$ cat config.mk
export PLATFORM = asap7
export DESIGN_NAME = decode_stage
export DESIGN_NICKNAME = d
export VERILOG_FILES = /design/src/rtl/decode_stage_pkg.sv /design/src/rtl/decode_stage_reg_file.sv /design/src/rtl/decode_stage.sv
export SDC_FILE = /design/constraint.sdc
export NUM_CORES = 2
export LEC_CHECK = 0
export BUFFER_PORTS_ARGS = -buffer_cell BUFx2_ASAP7_75t_R
export CELL_PAD_IN_SITES_DETAIL_PLACEMENT = 0
export CELL_PAD_IN_SITES_GLOBAL_PLACEMENT = 1
export CORE_MARGIN = 1.2
export CORE_UTILIZATION = 49
export CORNER = BC
export CTS_BUF_LIST = BUFx16f_ASAP7_75t_R
export DETAILED_ROUTE_END_ITERATION = 12
export GPL_TIMING_DRIVEN = 0
export MAX_ROUTING_LAYER = M5
export PLACE_DENSITY_LB_ADDON = 0.1
export SYNTH_ARGS = -nofsm -noshare
export SYNTH_HDL_FRONTEND = slang
export SYNTH_HIERARCHICAL = 1
export SYNTH_MINIMUM_KEEP_SIZE = 0
export SYNTH_SLANG_ARGS = --single-unit
$ cat constraint.sdc
# times in ps, capacitances in fF
create_clock -name clk -period 570 [get_ports clk]
set_input_delay 57 -clock clk [delete_from_list [all_inputs] [get_ports clk]]
set_output_delay 57 -clock clk [all_outputs]
set_load 1 [all_outputs]
$ cat src/rtl/decode_stage_pkg.sv
// Shared constants and instruction classification for the decode stage.
// Opcode/funct values follow the standard MIPS-I encodings.
package decode_stage_pkg;

  localparam logic [31:0] PC_START_DEFAULT = 32'h0000_3000;
  localparam int          NUM_REGS         = 32;

  localparam logic [5:0] OP_RTYPE = 6'h00;
  localparam logic [5:0] OP_J     = 6'h02;
  localparam logic [5:0] OP_JAL   = 6'h03;
  localparam logic [5:0] OP_BEQ   = 6'h04;
  localparam logic [5:0] OP_ORI   = 6'h0D;
  localparam logic [5:0] OP_LUI   = 6'h0F;
  localparam logic [5:0] OP_LW    = 6'h23;
  localparam logic [5:0] OP_SW    = 6'h2B;

  localparam logic [5:0] FN_JR    = 6'h08;
  localparam logic [5:0] FN_ADDU  = 6'h21;
  localparam logic [5:0] FN_SUBU  = 6'h23;

  typedef enum logic [3:0] {
    INS_NOP, INS_ADDU, INS_SUBU, INS_ORI, INS_LUI, INS_LW,
    INS_SW, INS_BEQ, INS_J, INS_JAL, INS_JR
  } instr_e;

  typedef struct packed {
    instr_e kind;
    logic   reads_rs;
    logic   reads_rt;
  } decoded_t;

  // Unsupported encodings fall through as a nop that reads nothing.
  function automatic decoded_t decode(input logic [31:0] instr);
    decoded_t d;
    d.kind     = INS_NOP;
    d.reads_rs = 1'b0;
    d.reads_rt = 1'b0;
    case (instr[31:26])
      OP_RTYPE: begin
        case (instr[5:0])
          FN_ADDU: begin d.kind = INS_ADDU; d.reads_rs = 1'b1; d.reads_rt = 1'b1; end
          FN_SUBU: begin d.kind = INS_SUBU; d.reads_rs = 1'b1; d.reads_rt = 1'b1; end
          FN_JR:   begin d.kind = INS_JR;   d.reads_rs = 1'b1; end
          default: ;
        endcase
      end
      OP_ORI:  begin d.kind = INS_ORI; d.reads_rs = 1'b1; end
      OP_LUI:  d.kind = INS_LUI;
      OP_LW:   begin d.kind = INS_LW;  d.reads_rs = 1'b1; end
      OP_SW:   begin d.kind = INS_SW;  d.reads_rs = 1'b1; d.reads_rt = 1'b1; end
      OP_BEQ:  begin d.kind = INS_BEQ; d.reads_rs = 1'b1; d.reads_rt = 1'b1; end
      OP_J:    d.kind = INS_J;
      OP_JAL:  d.kind = INS_JAL;
      default: ;
    endcase
    return d;
  endfunction

endpackage

$ cat src/rtl/decode_stage_reg_file.sv
// 32x32 register file: one write port, two read ports, optional write-through
// so a value written this cycle is visible to reads in the same cycle.
module reg_file
  import decode_stage_pkg::*;
#(
  parameter bit WB_BYPASS = 1'b1
) (
  input  logic        clk,
  input  logic        reset,
  input  logic [4:0]  rd_addr_a,
  output logic [31:0] rd_data_a,
  input  logic [4:0]  rd_addr_b,
  output logic [31:0] rd_data_b,
  input  logic        wr_en,
  input  logic [4:0]  wr_addr,
  input  logic [31:0] wr_data
);

  logic [31:0] regs [NUM_REGS];

  // NOTE: the array is built from flops, not a RAM macro, so it can and must be
  // cleared by reset; a RAM-based file could not be reset in one cycle.
  always_ff @(posedge clk) begin
    if (!reset) begin
      for (int i = 0; i < NUM_REGS; i++) regs[i] <= '0;
    end else if (wr_en && wr_addr != 5'd0) begin
      regs[wr_addr] <= wr_data;
    end
  end

  assign rd_data_a = (rd_addr_a == 5'd0) ? '0 :
                     (WB_BYPASS && wr_en && wr_addr == rd_addr_a) ? wr_data : regs[rd_addr_a];
  assign rd_data_b = (rd_addr_b == 5'd0) ? '0 :
                     (WB_BYPASS && wr_en && wr_addr == rd_addr_b) ? wr_data : regs[rd_addr_b];

endmodule

$ cat src/rtl/decode_stage.sv
// Decode stage: IF/ID register, hazard stall, operand forwarding, delayed-branch
// redirect resolution and the ID/EX register.
module decode_stage
  import decode_stage_pkg::*;
#(
  parameter logic [31:0] PC_START  = PC_START_DEFAULT,
  parameter bit          WB_BYPASS = 1'b1
) (
  input  logic        clk,
  input  logic        reset,
  input  logic [31:0] if_pc,
  input  logic [31:0] if_instr,
  input  logic        ex_we,
  input  logic        ex_is_load,
  input  logic [4:0]  ex_rd,
  input  logic        mem_we,
  input  logic [4:0]  mem_rd,
  input  logic [31:0] mem_data,
  input  logic        wb_we,
  input  logic [4:0]  wb_addr,
  input  logic [31:0] wb_data,
  output logic        isBranch,
  output logic [31:0] branchAddr,
  output logic        isJump,
  output logic [25:0] jumpAddr,
  output logic        isJumpReg,
  output logic [31:0] jumpRegAddr,
  output logic        stall,
  output logic        id_valid,
  output logic [31:0] id_pc,
  output logic [31:0] id_instr,
  output logic [31:0] id_rs_data,
  output logic [31:0] id_rt_data,
  output logic [31:0] id_imm_ext
);

  logic [31:0] ifid_pc, ifid_instr;
  decoded_t    dec;
  logic [4:0]  rs, rt;
  logic [15:0] imm16;
  logic [31:0] imm_sext, imm_ext;
  logic [31:0] rf_rs, rf_rt, rs_val, rt_val;
  logic        ex_hit, is_ctrl_read;

  assign dec      = decode(ifid_instr);
  assign rs       = ifid_instr[25:21];
  assign rt       = ifid_instr[20:16];
  assign imm16    = ifid_instr[15:0];
  assign imm_sext = {{16{imm16[15]}}, imm16};

  reg_file #(.WB_BYPASS(WB_BYPASS)) u_reg_file (
    .clk       (clk),
    .reset     (reset),
    .rd_addr_a (rs),
    .rd_data_a (rf_rs),
    .rd_addr_b (rt),
    .rd_data_b (rf_rt),
    .wr_en     (wb_we),
    .wr_addr   (wb_addr),
    .wr_data   (wb_data)
  );

  // MEM beats the register file's WB bypass; $0 is already zero from reg_file.
  assign rs_val = (rs != 5'd0 && mem_we && mem_rd == rs) ? mem_data : rf_rs;
  assign rt_val = (rt != 5'd0 && mem_we && mem_rd == rt) ? mem_data : rf_rt;

  assign ex_hit = (ex_rd != 5'd0) &&
                  ((dec.reads_rs && ex_rd == rs) || (dec.reads_rt && ex_rd == rt));
  assign is_ctrl_read = (dec.kind == INS_BEQ) || (dec.kind == INS_JR);
  // beq/jr compare in ID, so any EX producer (not just loads) must be waited out.
  assign stall  = ex_hit && (ex_is_load || (ex_we && is_ctrl_read));

  assign isBranch    = (dec.kind == INS_BEQ) && (rs_val == rt_val) && !stall;
  assign branchAddr  = imm_sext;
  assign isJump      = (dec.kind == INS_J || dec.kind == INS_JAL) && !stall;
  assign jumpAddr    = ifid_instr[25:0];
  assign isJumpReg   = (dec.kind == INS_JR) && !stall;
  assign jumpRegAddr = rs_val;

  // NOTE: every combinational output gets a default before the case, otherwise
  // the unlisted kinds would hold the old value and infer a latch.
  always_comb begin
    imm_ext = '0;
    case (dec.kind)
      INS_ORI:                 imm_ext = {16'h0000, imm16};
      INS_LUI:                 imm_ext = {imm16, 16'h0000};
      INS_LW, INS_SW, INS_BEQ: imm_ext = imm_sext;
      default: ;
    endcase
  end

  // NOTE: state is updated with non-blocking assignments so every register
  // samples the pre-edge values regardless of statement order.
  always_ff @(posedge clk) begin
    if (!reset) begin
      ifid_pc    <= PC_START;
      ifid_instr <= '0;
    end else if (!stall) begin
      ifid_pc    <= if_pc;
      ifid_instr <= if_instr;
    end
  end

  // A stall and a reset both leave an all-zero, invalid ID/EX entry.
  always_ff @(posedge clk) begin
    if (!reset || stall) begin
      id_valid   <= 1'b0;
      id_pc      <= '0;
      id_instr   <= '0;
      id_rs_data <= '0;
      id_rt_data <= '0;
      id_imm_ext <= '0;
    end else begin
      id_valid   <= 1'b1;
      id_pc      <= ifid_pc;
      id_instr   <= ifid_instr;
      id_rs_data <= rs_val;
      id_rt_data <= (dec.kind == INS_JAL) ? ifid_pc + 32'd8 : rt_val;
      id_imm_ext <= imm_ext;
    end
  end

endmodule

; Word-level counts from Yosys, hierarchy flattened
; Memories as Yosys holds them, arrays and structs flattened. A register that Yosys moved wholly into a read port is not among the register bits.
; Cells that the tools add are included.
[op_classes]
add_sub_neg = 1
muxes = 25
n_eq_ne = 25
reduce_logical = 35
[ops]
columns = operator, n
row1 = 32-bit two-way mux, 8
row2 = 32-bit one-hot mux with 3 select lines, 1
row3 = 32-bit by 4-bit adder with 32-bit output (second input constant), 1
row4 = 32-bit == test, 1
row5 = 4-bit one-hot mux with 8 select lines, 1
row6 = 32-bit OR reduction, 1
row7 = 5-bit == test, 6
row8 = 5-bit two-way mux, 5
row9 = 6-bit == test (second input constant), 4
row10 = 5-bit nonzero test, 4
row11 = 6-bit by 4-bit == test with 1-bit output (second input constant), 3
row12 = 4-bit by 3-bit == test with 1-bit output (second input constant), 4
row13 = 1-bit logical AND, 16
row14 = 5-bit one-hot mux with 3 select lines, 1
row15 = 4-bit == test (second input constant), 3
row16 = 6-bit by 2-bit == test with 1-bit output (second input constant), 2
row17 = 5-bit zero test, 2
row18 = 1-bit two-way mux, 7
row19 = 6-bit by 3-bit == test with 1-bit output (second input constant), 1
row20 = 6-bit zero test, 1
row21 = 1-bit logical OR, 5
row22 = 4-bit by 2-bit == test with 1-bit output (second input constant), 1
row23 = 1-bit one-hot mux with 2 select lines, 2
row24 = 2-bit OR reduction, 2
row25 = 3 further kinds, 4
[totals]
n_memories = 1
mem_bits_rw = 1024
output_inout_bits = 255
regBits = 225
[mem_list]
columns = name, depth, word_bits, rd, rd_clocked_by_memory_dff, write_ports, line_no
row1 = u_reg_file.regs, 32, 32, 2, 2, 32, decode_stage_reg_file.sv:19  ; logic [31:0] regs [NUM_REGS];

; Logic depth before layout (Yosys ltp)
[logic_depth]
ltp_word = 10
mapped_depth = 18
depth_no_buf = 14

; Modules after synthesis
; Netlist, hierarchy kept.
[modules_own_cells]
columns = mod, instances, area_per_inst_um2, cells_per_inst
row1 = reg_file, 1, 864.127, 7704
row2 = decode_stage, 1, 157.843, 1277

; Worst setup path before layout
; No wires, ideal clock.
[synth_timing]
path_type = register to output
from = register ifid_instr[22]
to = output port isBranch
path_buffers = 2
setup_slack_ps = 120.2
path_stages_with_launch = 16
t_arrival_ps = 392.8
required_time_ps = 513.0
cell_sequence = DFFHQNx1 > INVx1 > INVx1 > BUFx2 > BUFx2 > OA211x2 > OA21x2 > OA33x2 > AO221x1 > OA211x2 > OA31x2 > OA211x2 > OR4x1 > OR5x1 > OR5x1 > NOR3x1
[synth_via]
elab_chain_len = 8
elab_cells_between_ends = 19
[synth_lines]
columns = element, line_no
row1 = from (decl), decode_stage.sv:37  ; logic [31:0] ifid_pc, ifid_instr;
row2 = from (signal assigned), decode_stage.sv:100  ; ifid_instr <= if_instr;
row3 = 5-bit == test, decode_stage_reg_file.sv:32  ; (WB_BYPASS && wr_en && wr_addr == rd_addr_a) ? wr_data : regs[rd_addr_a];
row4 = 1-bit logical AND, decode_stage_reg_file.sv:32
row5 = 32-bit two-way mux, decode_stage_reg_file.sv:32
row6 = 32-bit two-way mux (*), decode_stage_reg_file.sv:31  ; assign rd_data_a = (rd_addr_a == 5'd0) ? '0 :
row7 = net rf_rs[18], decode_stage.sv:42  ; logic [31:0] rf_rs, rf_rt, rs_val, rt_val;
row8 = 32-bit two-way mux (*), decode_stage.sv:64  ; assign rs_val = (rs != 5'd0 && mem_we && mem_rd == rs) ? mem_data : rf_rs;
row9 = 32-bit == test (*), decode_stage.sv:73  ; assign isBranch = (dec.kind == INS_BEQ) && (rs_val == rt_val) && !stall;
row10 = 1-bit logical AND (*) (2 in series), decode_stage.sv:73
row11 = to (decl), decode_stage.sv:22  ; output logic isBranch,
; Mark *: on every way through the listed nets, which the timed path passes. The rest lies on a longest branch.

; Worst setup path after layout
[layout_timing]
from = register ifid_instr[18]
to = output port isBranch
[layout_via]
elab_chain_len = 8
elab_cells_between_ends = 19
[layout_lines]
columns = element, line_no
row1 = 5-bit == test, decode_stage_reg_file.sv:34  ; (WB_BYPASS && wr_en && wr_addr == rd_addr_b) ? wr_data : regs[rd_addr_b];
row2 = 1-bit logical AND, decode_stage_reg_file.sv:34
row3 = 32-bit two-way mux, decode_stage_reg_file.sv:34
row4 = 32-bit two-way mux (*), decode_stage_reg_file.sv:33  ; assign rd_data_b = (rd_addr_b == 5'd0) ? '0 :
row5 = net rf_rt[11], decode_stage.sv:42
row6 = 32-bit two-way mux (*), decode_stage.sv:65  ; assign rt_val = (rt != 5'd0 && mem_we && mem_rd == rt) ? mem_data : rf_rt;
row7 = 32-bit == test (*), decode_stage.sv:73
row8 = 1-bit logical AND (*) (2 in series), decode_stage.sv:73
; Marks and branches as above.

==> qor.csv <==
metric;value;unit
status;finished, violations left;
failing checks;negative setup slack;
Die Y;48.07;µm
crit end category;primary output;
via count;101700;
kind of critical path;register to primary output;
Clock Path Buffers;3;
Final period util;106.3;%
unrepaired setup endpoints after global routing;yes;
Distinct cells, synth;49;
P_leak;811.3;nW
asr flop ratio synth;0;%
CTS tree;done;
reg2reg path depth;16;
IO Count;404;
starting DRC count in detailed routing;3675;
area of the die;0.002311;mm²
CTS clock-pin slew for the worst setup and hold paths;15;ps
adder-cell share of the synthesized area;0;%
#FFs+latches synth;1217;
largest net degree at the start of global routing;26;
TNS Setup;-36.10;ps
Power, Total;7.532;mW
DR vias/cell;10.04;
vias in the first global route;78020;
Mapped Area;0.001022;mm²
cell taking the most area after synthesis;DFFHQNx1;
origin of the critical flop-to-flop path;ifid_instr[16];
antenna diode count;0;
Setup crit end;isBranch;
Slew @ Worst Pin;109.7;ps
top post-synthesis cells by area;DFFHQNx1 35%, AO21x1 12%, AND3x1 9.6%;
Port Buffer Count;401;
RePlAce Congestion;1.007;
GRT Total Usage;34.49;%
Reg-to-Reg End;id_rt_data[19];
routed wire length;54.32;mm
Arr. time, crit path;549;ps
register area share after synthesis;34.72;%
DRC;0;
main combinational cell family by area after synthesis;compound AO/OA/AOI/OAI gates;
Max IR drop VDD;3.353;mV
P&R area growth vs syn;9.443;%
FP Rows;168;
clock root buffer;BUFx16f;
Cells after Synth;8981;
Worst Path Max Fanout;10;
area of the multi-input gates;540.4;µm²
core area;0.002067;mm²
final core utilization;54.10;%
Placed Area;0.001063;mm²
Max Clk Rate;1650;MHz
Power Dens Cells;6734;mW/mm²
final worst path period need;606.1;ps
post-synthesis compound-gate area fraction;28.49;%
xor/xnor share of the synthesized area;0.5364;%
Final Setup Violations;1;
cell area after layout;0.001118;mm²
# Max-Cap Violations;0;
Max Clock Skew;9.863;ps
share of cells above drive strength 1;32.83;%
simple-gate portion of the synthesized area;23.80;%
DR pass1 iterations;6;
ys flop type;DFFHQNx1;
first-pass GRT wire length;67.91;mm
Hold Path Class;input port to register;
drt wl/cell;5.362;µm
flop-to-flop setup slack;164;ps
H-tree levels;3;
total gr overflow;0;
Max Slew Vio Count;0;
Mapped Nets;9130;
startpoint types;register;
DIE WIDTH;48.07;µm
final net count;9805;
Fin. Hold Viols;0;
worst-skew pair later-pin latency;81;ps
Worst EP required;513;ps
ANT nets after route;0;
Rel. slew slack;65.73;%
FF/Latch Area;355.0;µm²
share of the synthesized area in the top cell type;34.72;%
Starting Density;49.43;%
final setup margin;-36.10;ps
Syn Area/Cell;0.1138;µm²
# fillers;11560;
synth warn;33;
post-DP HPWL;41.29;mm
clock sinks;1217;
TritonCTS Buffers;70;
Critical path origin;ifid_instr[18];
[layer usage]
metal | vias to the layer above | track usage (%) | wire length (µm)
M1 | 31820 | - | -
M2 | 54140 | 49.75 | 14860
M3 | 13250 | 48.83 | 22870
M4 | 2528 | 18.59 | 11290
M5 | 0 | 14.64 | 5294
M6 | 0 | - | 0
M7 | - | - | 0
[through the flow]
stage	std cells	setup WS [ps]	hold WS [ps]
after CTS	10080	-34.79	0.1144
final	10130	-36.10	14.17
after global placement	9803	-16.76	44.43
after floorplan	8981	120.2	41.38
after global routing	10130	-28.23	9.000
after detailed placement	9803	-18.47	44.92
[how the worst min path moves through the flow]
stage	start	to	slack [ps]	depth (start not counted)
2_1_floorplan	ifid_pc[1]	id_pc[1]	41	1
5_1_grt	if_instr[18]	ifid_instr[18]	9	3
3_3_place_gp	ifid_pc[28]	id_pc[28]	44	1
4_1_cts	if_instr[22]	ifid_instr[22]	0.1	3
3_5_place_dp	ifid_pc[28]	id_pc[28]	45	1
6_report	if_instr[20]	ifid_instr[20]	14	3
[worst max-delay path, cell delays in order, from the launching register on]
cell      delay (ps)
DFFHQNx2          45
INVx2             20
BUFx6f            24
AND2x2            26
BUFx4f            27
BUFx6f            24
AOI221x1          53
AO221x1           30
AO32x1            28
INVx1             10
AO31x2            23
AND4x1            25
OAI22x1           11
OR5x1             31
OR5x1             35
NOR3x1             9
BUFx3             14
[cells by family after synthesis]
kind of cell    after synthesis
xor+xnor                     34
buf+inv                    2189
simple gates               2750
compound gates             2791
flops                      1217
[sequential cells by signal (all words and copies together) (netlist names)]
name	cells
u_reg_file/regs	992
id_imm_ext	32
id_instr	32
id_pc	32
id_rs_data	32
id_rt_data	32
ifid_instr	32
ifid_pc	32
id_valid	1
[repair_timing]
action | 4_1_cts | 5_1_grt
hold buffers | 148 | 0
pin swaps | 2 | 18
endpoints found under the hold margin | 97 | 0
endpoints found under the setup margin | 1 | 1
gates cloned | 0 | 4
resized for setup | 144 | 125
setup buffers | 6 | 44
[synth_stat cells, types with 42 or more instances]
cell type,number
AO221x1,97
AO32x1,42
NOR2x1,186
NAND2x1,788
OR2x2,48
AOI22x1,60
AND2x2,326
OA21x2,243
INVx1,1231
OR4x1,60
AND3x1,1119
AO21x1,1429
OA211x2,741
DFFHQNx1,1217
AND4x1,52
OR3x1,144
BUFx3,67
BUFx2,848
[report_power, final]
group          total (mW)  switching (mW)  internal [mW]
logic                1.53           0.950          0.579
registers            3.32          0.0343           3.28
clock network        2.69            1.32           1.37
total                7.53            2.30           5.23
[layout make-up]
type	instances	share of cell area (%)
multi-input combinational	5575	48.32
tap	421	1.098
buffer	953	7.190
clock inverter	42	0.3402
clock buffer	83	2.380
timing repair buffer	603	4.074
sequential	1217	31.74
inverter	1236	4.864
[layout by cell type (no fill, tap or decap), types with 32 or more instances in the layout]
cell / count
AO21x1: 1424
BUFx2: 1306
INVx1: 1224
DFFHQNx1: 1210
AND3x1: 1118
NAND2x1: 786
OA211x2: 741
AND2x2: 325
OA21x2: 243
NOR2x1: 185
BUFx3: 143
OR3x1: 141
AO221x1: 97
BUFx16f: 83
AOI22x1: 60
OR4x1: 59
AND4x1: 52
OR2x2: 48
AO32x1: 41
BUFx6f: 39
OA33x2: 36
BUFx4f: 35
BUFx12f: 32
No activity file was read; power rests on OpenSTA's default activity.
